**src/rtl/booth_multiplier.sv**
```systemverilog
`default_nettype none
// ============================================================================
// Module  : booth_multiplier
// Purpose : Sequential radix-2 Booth multiplier for two's-complement operands.
//           One Booth step per clock; the result is registered and flagged by
//           a one-cycle done pulse n+1 edges after the accepting start edge.
// Ports   :
//   clk     in  1     rising-edge clock
//   rst     in  1     asynchronous active-high reset
//   start   in  1     begin a multiply (honoured only while idle)
//   a       in  n     multiplicand (signed)
//   b       in  n     multiplier (signed)
//   product out 2n    registered signed product a*b
//   busy    out 1     high in RUN and FINISH
//   done    out 1     one-cycle pulse coinciding with a product update
// Revision: 1.0 - initial release
// ============================================================================
module booth_multiplier #(
  parameter int n = 8
) (
  input  logic           clk,
  input  logic           rst,
  input  logic           start,
  input  logic [n-1:0]   a,
  input  logic [n-1:0]   b,
  output logic [2*n-1:0] product,
  output logic           busy,
  output logic           done
);

  // Counter must hold the value n itself.
  localparam int CW = $clog2(n + 1);

  typedef enum logic [1:0] {
    IDLE   = 2'd0,
    RUN    = 2'd1,
    FINISH = 2'd2
  } state_t;

  state_t           state_q, state_d;
  logic [n:0]       acc_q,   acc_d;    // A: one guard bit so -2^(n-1) cannot overflow
  logic [n:0]       m_q,     m_d;      // M: sign-extended multiplicand
  logic [n-1:0]     q_q,     q_d;      // Q: multiplier, shifts out as product bits shift in
  logic             qm1_q,   qm1_d;    // Q-1
  logic [CW-1:0]    cnt_q,   cnt_d;
  logic [2*n-1:0]   prod_q,  prod_d;
  logic             done_q,  done_d;

  // Single adder/subtractor: subtract is A + ~M + 1.
  logic             sub_mode;
  logic [n:0]       addend;
  logic [n:0]       addsub_res;
  logic [n:0]       acc_sel;

  always_comb begin
    sub_mode   = q_q[0] & ~qm1_q;                       // pair 10 -> A - M
    addend     = sub_mode ? ~m_q : m_q;
    addsub_res = acc_q + addend + {{n{1'b0}}, sub_mode};
    // Pairs 00 and 11 leave A untouched.
    acc_sel    = (q_q[0] ^ qm1_q) ? addsub_res : acc_q;
  end

  // Next-state and datapath control.
  always_comb begin
    state_d = state_q;
    acc_d   = acc_q;
    m_d     = m_q;
    q_d     = q_q;
    qm1_d   = qm1_q;
    cnt_d   = cnt_q;
    prod_d  = prod_q;
    done_d  = 1'b0;

    unique case (state_q)
      IDLE: begin
        if (start) begin
          m_d     = {a[n-1], a};
          q_d     = b;
          acc_d   = '0;
          qm1_d   = 1'b0;
          cnt_d   = CW'(n);
          state_d = RUN;
        end
      end

      RUN: begin
        // Arithmetic shift right of {A,Q,Q-1}, replicating the sign of A.
        acc_d = {acc_sel[n], acc_sel[n:1]};
        q_d   = {acc_sel[0], q_q[n-1:1]};
        qm1_d = q_q[0];
        cnt_d = cnt_q - CW'(1);
        if (cnt_q == CW'(1)) begin
          state_d = FINISH;
        end
      end

      FINISH: begin
        // Guard bit of A is a redundant sign copy at this point.
        prod_d  = {acc_q[n-1:0], q_q};
        done_d  = 1'b1;
        state_d = IDLE;
      end

      default: begin
        state_d = IDLE;
      end
    endcase
  end

  always_ff @(posedge clk or posedge rst) begin
    if (rst) begin
      state_q <= IDLE;
      acc_q   <= '0;
      m_q     <= '0;
      q_q     <= '0;
      qm1_q   <= 1'b0;
      cnt_q   <= '0;
      prod_q  <= '0;
      done_q  <= 1'b0;
    end else begin
      state_q <= state_d;
      acc_q   <= acc_d;
      m_q     <= m_d;
      q_q     <= q_d;
      qm1_q   <= qm1_d;
      cnt_q   <= cnt_d;
      prod_q  <= prod_d;
      done_q  <= done_d;
    end
  end

  assign product = prod_q;
  assign done    = done_q;
  assign busy    = (state_q != IDLE);

endmodule
`default_nettype wire

```
**config.mk**
```make
export PLATFORM = asap7
export DESIGN_NAME = booth_multiplier
export DESIGN_NICKNAME = d
export VERILOG_FILES = /design/src/rtl/booth_multiplier.sv
export SDC_FILE = /design/constraint.sdc
export NUM_CORES = 1
export LEC_CHECK = 0
export BUFFER_PORTS_ARGS = -buffer_cell BUFx4_ASAP7_75t_R
export CAP_MARGIN = 20
export CORE_MARGIN = 1
export CORE_UTILIZATION = 40
export CORNER = TC
export DETAILED_ROUTE_END_ITERATION = 10
export HOLD_SLACK_MARGIN = 2.0
export PLACE_DENSITY = 0.68
export SYNTH_ARGS = -nofsm -noshare
export SYNTH_HDL_FRONTEND = slang
export SYNTH_SLANG_ARGS = --single-unit
```
**constraint.sdc**
```tcl
# times in ps, capacitances in fF
create_clock -name clk -period 490 [get_ports clk]
set_input_delay 0 -clock clk [delete_from_list [all_inputs] [get_ports clk]]
set_output_delay 0 -clock clk [all_outputs]
set_load 0.5 [all_outputs]
```
==> flow_summary.toml, run 1 <==
[power]
seqPwrFrac_pct = 31.2
comb_power_share_pct = 62.0
intPower_w = 0.000488
leakage_nw = 35.1
clkPwrFrac_pct = 6.8
power.total_w = 0.000794
ir_worst_vdd_v = 0.00397
power.density_nw_per_um2 = 15500
p_switching_w = 0.000306
swShare_pct = 38.6

[layout]
nets = 421
nFillCells = 552
diodes = 0
drive_gt1_share_pct = 39.4
multi_input_area_sq_um = 20.1
regArea_sq_um = 18.2
postLayoutCellArea_sq_um = 51.1
final_cell_mix = "DFFASRHQNx1 (48), TIEHIx1 (48), INVx1 (38), OA21x2 (38), BUFx4 (36)"
area_growth_pct = 21.1

[sta]
finalSetupViolations = 0
hold_violations = 0
fin_crit_sh_pct = 87.5
relSlewSlack_pct = 33.9
rsz0062_at_grt = "no"
layout_min_cycle_time_ps = 429
finalMaxSlewViolations = 0
fin_skew_ps = 6.96
finalSetupTns_ps = 0
worstMarginPinSlew_ps = 211
fmax_mhz = 2330

[floorplan]
coreArea_sq_um = 102
die_h_um = 12.3
io_pins = 37
die_area_sq_um = 151
start_util_pct = 41.4
die_x_um = 12.3
rows = 37

[worst_setup_path]
required_ps = 529
path_common_cell = "XNOR2x2"
crit_family = "flip-flops"
startpoint = "qm1_q$_DFFE_PP0P_"
crit_type = "reg2reg"
worstPathBufferInverterCount = 0
r2r_start = "qm1_q$_DFFE_PP0P_"
cp-start-kind = "flop"
path_cells = "NAND2x1 -> XNOR2x2 -> XNOR2x2 -> OR4x1 -> AOI22x1 -> FAx1 -> OA211x2 -> AOI21x1"
cp.arrival_ps = 467
max_stage_delay_ps = 113
slowest_stage = "DFFASRHQNx1"
cp_max_fo = 14
cp-end-kind = "flop"

[synthesis]
synth_comb_area_leader = "compound AO/OA/AOI/OAI gates"
synth_cell_types = 40
synth_flop_cell = "DFFASRHQNx1"
synthAdderAreaFrac_pct = 0.967
ys_async_sr_fraction_pct = 100
synth_simple_gate_area_share_pct = 19.2
syn_inst = 297
synth.avg_cell_area_sq_um = 0.142
synth_compound_area_share_pct = 21.7
synth_seq_area_share_pct = 43.1
ys_ff_latch = 48
yosys_warnings = 1
netlist_area_sq_um = 42.2
yosys.area_share.xor_xnor_pct = 5.77

[global_routing]
grt_pass1_vias = 2806
grt-ovfl-total = 0
grt_pass1_wl_um = 1300
grt_use_total_pct = 6.57
grt_max_degree = 49

[cts]
cts_resized = 0
clock_path_buffers = 2
path_clk_slew_ps = 49
cts_root_buffer = "BUFx2"
numClockSinks = 48
cts_tree = "built"
clkLatencyLatePin_ps = 60
cts_buffers = 5
cts_max_level = 2

[route]
ant_nets = 0
vias = 2972
via_per_inst = 6.26
wl_m4_um = 57
drcViolationCount = 0
m2_length_um = 312
wl_per_cell_um = 1.61
drt_first_iter_violations = 80
route.m3.wl_um = 365
firstDrtPassIters = 3
drt_wl_total_um = 766

[place]
portBuffers = 36
dp_hpwl_um = 562
dpl_cell_area_sq_um = 48.3
gp_congestion = 0.536

[hold_path]
hold_class = "in2async"

[outcome]
outcome = "completed"

[job]
cap_violations = 0
## worst reg2reg max path, stage by stage, from the launching register on
cell and delay [ps]:
DFFASRHQNx1 113, NAND2x1 61, XNOR2x2 45, XNOR2x2 41
OR4x1 38, AOI22x1 19, FAx1 42, OA211x2 37
AOI21x1 13
## routing by layer
layer	global-route usage [%]	share of wire [%]	vias to the layer above
M7	0	0	-
M6	0	0	0
M5	1.95	3.9	0
M4	1.73	7.4	27
M2	15.7	41	1656
M1	-	-	1160
M3	12.9	48	129
## state kept, by name, summed over array words and instances, names as in the netlist
| signal | flops |
|---|---|
| acc_q | 8 |
| cnt_q | 4 |
| done | 1 |
| m_q | 8 |
| product | 16 |
| q_q | 8 |
| qm1_q | 1 |
| state_q | 2 |
## synthesized netlist by cell type, types with 6 or more instances
cell type	count	area (sq um)
NOR2x1	9	0.787
XNOR2x2	10	1.60
INVx1	39	1.71
AND3x1	13	1.14
NAND2x1	11	0.962
OR3x1	26	2.27
DFFASRHQNx1	48	18.2
OA211x2	7	0.816
OR2x2	7	0.612
BUFx2	12	0.875
AO21x1	16	1.40
AOI21x1	6	0.700
OA21x2	38	3.88
AND2x2	6	0.525
AND4x1	6	0.612
## what timing repair did
item | in CTS | in global routing
endpoints found under the hold margin | 64 | 2
setup buffers | 0 | 0
hold buffers | 29 | 1
## power groups by stage
stage	sequential, W	combinational (W)	clock (W)
after floorplan	0.000231	0.000453	0
after global placement	0.000251	0.000480	0
after detailed placement	0.000252	0.000484	0
after CTS	0.000247	0.000493	0.0000556
after global routing	0.000252	0.000517	0.0000592
final	0.000247	0.000492	0.0000542
## cell families after synthesis
logic type	Yosys count
compound gates	83
other cells	1
flops	48
simple gates	88
fa+ha+maj	2
xor+xnor	15
buf+inv	60
## per-stage QoR
stage | hold slack [ps] | instances | setup WS [ps] | util [%]
6_report | 4.73 | 475 | 61.3 | 50.1
5_1_grt | 5.37 | 475 | 46.5 | 50.1
4_1_cts | 2.74 | 474 | 61.9 | 50.1
3_5_place_dp | 34.9 | 437 | 69.1 | 47.4
3_3_place_gp | 34.8 | 437 | 74.9 | 47.4
2_1_floorplan | 10.7 | 344 | 107 | -
## final cells by class
class	instances	share of cell area, %
multi-input cells	188	39.3
clock inverters	3	0.542
repair buffers	68	11.8
clock buffers	5	0.713
tie cells	48	4.11
well taps	74	4.22
flip-flops and latches	48	35.6
inverters	41	3.71
## final timing paths
path | end | slack [ps] | depth (start not counted)
hold / removal | done$_DFF_PP0_ | 5 | 3
setup / recovery | acc_q[6]$_DFFE_PP0P_ | 61 | 8
hold reg to reg | product[6]$_DFFE_PP0P_ | 69 | 2
min in group clk | q_q[3]$_DFFE_PP0P_ | 9 | 5
max in group asynchronous | m_q[6]$_DFFE_PP0P_ | 436 | 3
setup reg to reg | acc_q[6]$_DFFE_PP0P_ | 61 | 8
Note: power is estimated with default switching activity, not from simulation.
==> run 2, diff against run 1 <==
--- a/config.mk
+++ b/config.mk
@@ -5,8 +5,9 @@
 export SDC_FILE = /design/constraint.sdc
 export NUM_CORES = 1
 export LEC_CHECK = 0
+export ABC_AREA = 1
 export BUFFER_PORTS_ARGS = -buffer_cell BUFx4_ASAP7_75t_R
-export CAP_MARGIN = 20
+export CAP_MARGIN = 40
 export CORE_MARGIN = 1
 export CORE_UTILIZATION = 40
 export CORNER = TC
==> run 2 against run 1 <==
  * The run now ends with negative hold slack unresolved
  * Wire length shrank 18%
  * Largest power group unchanged
  * Non-clock buffer count grew 12
  * Die area shrank 6.3%
  * Highest routed layer unchanged
  * Clock-buffer cell count is the same
  * Synthesized cell count shrank 4.7%
  * Via count shrank 9.8%
  * Register-to-register slack gained 33 ps
  * Sequential power shrank 3%
  * First-iteration DRC count grew 13%
  * Clock power shrank 1%
  * Critical path type unchanged
  * Worst hold slack lost 7.5 ps
==> flow_summary.toml, run 2 <==
[outcome]
outcome = "finished with violations"
violations = "negative hold slack"

[place]
dpl_cell_area_sq_um = 46.4
gp_congestion = 0.531
portBuffers = 36
dp_hpwl_um = 477

[synthesis]
synth_cell_types = 31
synth_seq_area_share_pct = 46.6
syn_inst = 283
ys_ff_latch = 48
synth_largest_area_cell = "DFFASRHQNx1"
ys_top_cells_by_count = "INVx1 (49), DFFASRHQNx1 (48), AO21x1 (46)"
yosysTopAreaCellShare_pct = 46.6
synth.avg_cell_area_sq_um = 0.138
synth_flop_cell = "DFFASRHQNx1"
yosys_warnings = 1
ys_async_sr_fraction_pct = 100
yosysMostFrequentCell = "INVx1"
synth_area_leaders = "DFFASRHQNx1 (47%), AO21x1 (10%), NOR2x1 (8.5%), INVx1 (5.5%), OAI21x1 (4.2%)"
netlist_area_sq_um = 39.1

[cts]
clkLatencyLatePin_ps = 59
numClockSinks = 48
cts_resized = 0
clock_path_buffers = 2
path_clk_slew_ps = 48
cts_max_level = 2
cts_tree = "built"
cts_buffers = 5
cts_root_buffer = "BUFx2"

[global_routing]
grt_use_total_pct = 6.02
grt_max_degree = 49
grt_pass1_wl_um = 1110
grt_pass1_vias = 2537
grt-ovfl-total = 0

[worst_setup_path]
cp-end-kind = "flop"
r2r_end = "acc_q[6]$_DFFE_PP0P_"
cp.arrival_ps = 438
r2r_start = "qm1_q$_DFFE_PP0P_"
crit_type = "reg2reg"
ff2ff_setup_slack_ps = 95
cp_max_fo = 5
required_ps = 533
cp-start-kind = "flop"
reg2regPathDepth = 13

[route]
ant_nets = 0
m2_length_um = 259
vias = 2681
drt_wl_total_um = 631
route.m3.wl_um = 297
firstDrtPassIters = 6
drt_first_iter_violations = 90
wl_per_cell_um = 1.31
wl_m4_um = 47
drcViolationCount = 0
via_per_inst = 5.59

[floorplan]
io_pins = 37
die_area_sq_um = 141
die_x_um = 11.9
start_util_pct = 40.9
die_h_um = 11.9
coreArea_sq_um = 95.5
rows = 36

[layout]
drive_gt1_share_pct = 29.7
postLayoutCellArea_sq_um = 50.0
regArea_sq_um = 18.2
diodes = 0
final_cell_mix = "INVx1 (48), DFFASRHQNx1 (48), TIEHIx1 (48)"
nFillCells = 544
largest_register_ffs = 16
nets = 428
area_growth_pct = 27.9
multi_input_area_sq_um = 17.6

[sta]
finalSetupTns_ps = 0
finalSetupViolations = 0
layout_min_cycle_time_ps = 395
fmax_mhz = 2530
relSlewSlack_pct = 31.6
hold_violations = 4
fin_crit_sh_pct = 80.7
fin_skew_ps = 6.05
worst_hold_slack_ps = -2.82
worstMarginPinSlew_ps = 219
finalMaxSlewViolations = 0
rsz0062_at_grt = "no"

[power]
power.total_w = 0.000803
leakage_nw = 32.7
ir_worst_vdd_v = 0.00377
power.density_nw_per_um2 = 16100

[job]
cap_violations = 0

[hold_path]
hold_class = "in2async"
-- run 2: cell count changes after synthesis, moves of 7 or more --
cell	before	now
OA21x2	38	9
AO21x1	16	46
AND3x1	13	6
OAI21x1	2	14
AOI21x1	6	13
NOR2x1	9	38
OA211x2	7	0
OR3x1	26	2
INVx1	39	49
-- run 2: worst max-delay path by stage --
stage                                 start                   end  slack (ps)  cells after the start
after floorplan           qm1_q$_DFFE_PP0P_  acc_q[6]$_DFFE_PP0P_         120                     13
after global placement    qm1_q$_DFFE_PP0P_  acc_q[6]$_DFFE_PP0P_         109                     13
after detailed placement  qm1_q$_DFFE_PP0P_  acc_q[6]$_DFFE_PP0P_         101                     13
after CTS                 qm1_q$_DFFE_PP0P_  acc_q[6]$_DFFE_PP0P_          93                     13
after global routing      qm1_q$_DFFE_PP0P_  acc_q[6]$_DFFE_PP0P_          75                     13
final                     qm1_q$_DFFE_PP0P_  acc_q[6]$_DFFE_PP0P_          95                     13
-- run 2: worst max-delay path, stage by stage, from the launching register on --
cell	delay, ps
DFFASRHQNx1	95
INVx2	29
NOR2x1	24
NAND2x1	27
AOI21x1	19
INVx2	14
NAND2x1	16
NOR2x1	15
AOI21x1	17
OR2x2	27
AOI21x1	15
FAx1	48
NOR2x1	16
OR3x1	17
-- run 2: layout make-up --
class | count | share of cell area (%)
clock buffers | 5 | 0.729
clock inverters | 3 | 0.554
inverters | 53 | 4.90
multi-input cells | 171 | 35.2
flip-flops and latches | 48 | 36.4
well taps | 72 | 4.20
tie cells | 48 | 4.20
repair buffers | 80 | 13.9
-- run 2: logic make-up after synthesis --
logic type               after synthesis  synth area share, %
other                                  1                0.112
AND/OR/NAND/NOR                       71                 17.1
adder cells (fa/ha/maj)                2                 1.04
flip-flops                            48                 46.6
buffers and inverters                 63                 8.32
XOR/XNOR                               8                 3.32
AO/OA/AOI/OAI                         90                 23.6
-- run 2: routing by layer --
| layer | GRT usage (%) | up-vias | share of wire [%] |
|---|---|---|---|
| M5 | 2.28 | 0 | 4.3 |
| M4 | 1.50 | 24 | 7.4 |
| M7 | 0 | - | 0 |
| M2 | 13.9 | 1459 | 41 |
| M1 | - | 1096 | - |
| M6 | 0 | 0 | 0 |
| M3 | 11.9 | 102 | 47 |
-- run 2: report_power, final --
| part | switching (W) | total, W | internal, W |
|---|---|---|---|
| combinational | 0.000259 | 0.000510 | 0.000251 |
| clock | 0.0000397 | 0.0000536 | 0.0000139 |
| sequential | 0.0000498 | 0.000239 | 0.000189 |
| total | 0.000349 | 0.000803 | 0.000454 |
-- run 2: repair_timing --
item                      4_1_cts  5_1_grt
setup buffers                   0        0
hold buffers                   41        0
hold endpoints to repair       64        0
-- run 2: per-stage QoR --
| step | hold slack (ps) | worst slack, ps | cells | utilization (%) |
|---|---|---|---|---|
| after floorplan | 7.90 | 120 | 330 | - |
| after global placement | 32.2 | 109 | 431 | 48.5 |
| after detailed placement | 32.4 | 101 | 431 | 48.5 |
| after CTS | 6.80 | 92.9 | 480 | 52.3 |
| after global routing | 3.67 | 74.9 | 480 | 52.3 |
| final | -2.82 | 94.8 | 480 | 52.3 |
==> run 3, diff against run 2 <==
--- a/config.mk
+++ b/config.mk
@@ -5,7 +5,7 @@
 export SDC_FILE = /design/constraint.sdc
 export NUM_CORES = 1
 export LEC_CHECK = 0
-export ABC_AREA = 1
+export ABC_AREA = 0
 export BUFFER_PORTS_ARGS = -buffer_cell BUFx4_ASAP7_75t_R
 export CAP_MARGIN = 40
 export CORE_MARGIN = 1
@@ -13,7 +13,7 @@
 export CORNER = TC
 export DETAILED_ROUTE_END_ITERATION = 10
 export HOLD_SLACK_MARGIN = 2.0
-export PLACE_DENSITY = 0.68
+export PLACE_DENSITY = 0.7
 export SYNTH_ARGS = -nofsm -noshare
 export SYNTH_HDL_FRONTEND = slang
 export SYNTH_SLANG_ARGS = --single-unit
==> constraint.sdc (replaced) <==
# times in ps, capacitances in fF
create_clock -name clk -period 347 [get_ports clk]
set_input_delay 0 -clock clk [delete_from_list [all_inputs] [get_ports clk]]
set_output_delay 0 -clock clk [all_outputs]
set_load 0.5 [all_outputs]
==> run 3 against run 2 <==
  * The run ends with negative setup slack unresolved
  * Flip-flop and latch count stayed put
  * Clock power increased by 53%
  * Utilization grew 1.4 points
  * Sequential share of layout area is 3.2 points lower
  * Sequential power rose by 38%
  * Clock skew up 1.3 ps
==> flow_summary.toml, run 3 (same netlist as run 1, synthesis figures left out) <==
[power]
p_switching_w = 0.000456
ir_worst_vdd_v = 0.00645
power.density_nw_per_um2 = 22600
power.total_w = 0.00124
swShare_pct = 36.8
seqPwrFrac_pct = 26.6
clkPwrFrac_pct = 6.6
intPower_w = 0.000781
leakage_nw = 40.4
comb_power_share_pct = 66.7

[cts]
numClockSinks = 48
cts_tree = "built"
cts_max_level = 2
cts_root_buffer = "BUFx2"
clkLatencyLatePin_ps = 59
clock_path_buffers = 2
path_clk_slew_ps = 46
cts_buffers = 5

[worst_setup_path]
r2r_start = "qm1_q$_DFFE_PP0P_"
cp-start-kind = "flop"
cp-end-kind = "flop"
cp.arrival_ps = 416
r2r_end = "acc_q[6]$_DFFE_PP0P_"
required_ps = 386
ff2ff_setup_slack_ps = -30
cp_max_fo = 6
reg2regPathDepth = 9
crit_type = "reg2reg"

[route]
firstDrtPassIters = 4
vias = 3155
via_per_inst = 6.14
drt_wl_total_um = 809
wl_per_cell_um = 1.57
drcViolationCount = 0
ant_nets = 0
drt_first_iter_violations = 117

[sta]
finalSetupViolations = 3
rsz0062_at_grt = "yes"
fmax_mhz = 2650
worst_slack_ps = -30.3
fin_crit_sh_pct = 109
worstMarginPinSlew_ps = 205
finalMaxSlewViolations = 0
relSlewSlack_pct = 35.9
layout_min_cycle_time_ps = 377
hold_violations = 0
worst_hold_slack_ps = 5.20
fin_skew_ps = 7.31

[global_routing]
grt_use_total_pct = 6.85
grt-ovfl-total = 0
grt_pass1_vias = 2983
grt_max_degree = 49
grt_pass1_wl_um = 1350

[place]
gp_congestion = 0.546
portBuffers = 36
dp_hpwl_um = 601

[floorplan]
die_h_um = 12.3
rows = 37
die_area_sq_um = 151
io_pins = 37
start_util_pct = 41.4
coreArea_sq_um = 102
die_x_um = 12.3

[outcome]
violations = "negative setup slack"
outcome = "finished with violations"

[layout]
drive_gt1_share_pct = 45.0
largest_register_ffs = 16
final_cell_mix = "DFFASRHQNx1 (48), TIEHIx1 (48), INVx1 (38), OA21x2 (38), BUFx3 (38)"
nets = 460
area_growth_pct = 29.9
nFillCells = 547
diodes = 0

[hold_path]
hold_class = "in2async"

[job]
cap_violations = 0
[run 3: area by class of cell]
| cell class | count | area (sq um) | share of cell area, % |
|---|---|---|---|
| tap | 74 | 2.16 | 3.94 |
| clock inverter | 2 | 0.175 | 0.319 |
| clock buffer | 6 | 0.539 | 0.984 |
| timing repair buffer | 107 | 9.62 | 17.5 |
| inverter | 41 | 1.90 | 3.46 |
| multi-input combinational | 188 | 20.1 | 36.7 |
| tie | 48 | 2.10 | 3.83 |
| sequential | 48 | 18.2 | 33.2 |
[run 3: worst max-delay path by stage]
stage	cells past startpoint	startpoint	to
3_5_place_dp	9	qm1_q$_DFFE_PP0P_	acc_q[6]$_DFFE_PP0P_
4_1_cts	9	qm1_q$_DFFE_PP0P_	acc_q[6]$_DFFE_PP0P_
5_1_grt	9	qm1_q$_DFFE_PP0P_	acc_q[6]$_DFFE_PP0P_
6_report	9	qm1_q$_DFFE_PP0P_	acc_q[6]$_DFFE_PP0P_
2_1_floorplan	11	q_q[0]$_DFFE_PP0P_	acc_q[6]$_DFFE_PP0P_
3_3_place_gp	9	qm1_q$_DFFE_PP0P_	acc_q[6]$_DFFE_PP0P_
[run 3: repair_timing]
| action | in CTS | in global routing |
|---|---|---|
| gates cloned | 1 | 0 |
| pin swaps | 9 | 2 |
| gates resized for setup | 2 | 0 |
| hold buffers | 28 | 1 |
| setup buffers | 1 | 0 |
| endpoints found under the hold margin | 64 | 1 |
| setup endpoints to repair | 4 | 4 |
[run 3: power by group through the flow]
stage	Clock [W]	Sequential (W)	Combinational (W)
global route	0.0000892	0.000335	0.000863
global placement	0	0.000334	0.000801
finish	0.0000821	0.000329	0.000826
CTS	0.0000848	0.000330	0.000826
floorplan	0	0.000326	0.000641
detailed placement	0	0.000336	0.000806
[run 3: worst max-delay path, cell delays in order, from the launching register on]
cell	delay [ps]
DFFASRHQNx1	81
BUFx6f	29
AND4x1	21
OR4x1	43
OA211x2	35
OR4x1	36
AOI22x1	19
FAx1	40
OA211x2	37
AOI21x1	13
[run 3: through the flow]
step	utilization (%)	setup WS, ps	TNS [ps]	cell area [sq um]	cells
5_1_grt	53.8	-39.4	-94.0	54.8	514
3_5_place_dp	50.7	-25.9	-39.5	51.7	475
6_report	53.8	-30.3	-49.9	54.8	514
2_1_floorplan	-	-28.5	-28.5	44.3	344
4_1_cts	53.7	-27.0	-42.7	54.8	513
3_3_place_gp	50.7	-23.5	-34.3	51.7	475
[run 3: routing by layer]
| layer | track usage (%) | share of wire (%) | wire, um | vias to the layer above |
|---|---|---|---|---|
| M7 | 0 | 0 | 0 | - |
| M6 | 0 | 0 | 0 | 0 |
| M5 | 1.95 | 3.0 | 24 | 0 |
| M4 | 1.54 | 7.5 | 61 | 28 |
| M3 | 13.8 | 49 | 397 | 163 |
| M2 | 16.2 | 40 | 325 | 1728 |
| M1 | - | - | - | 1236 |
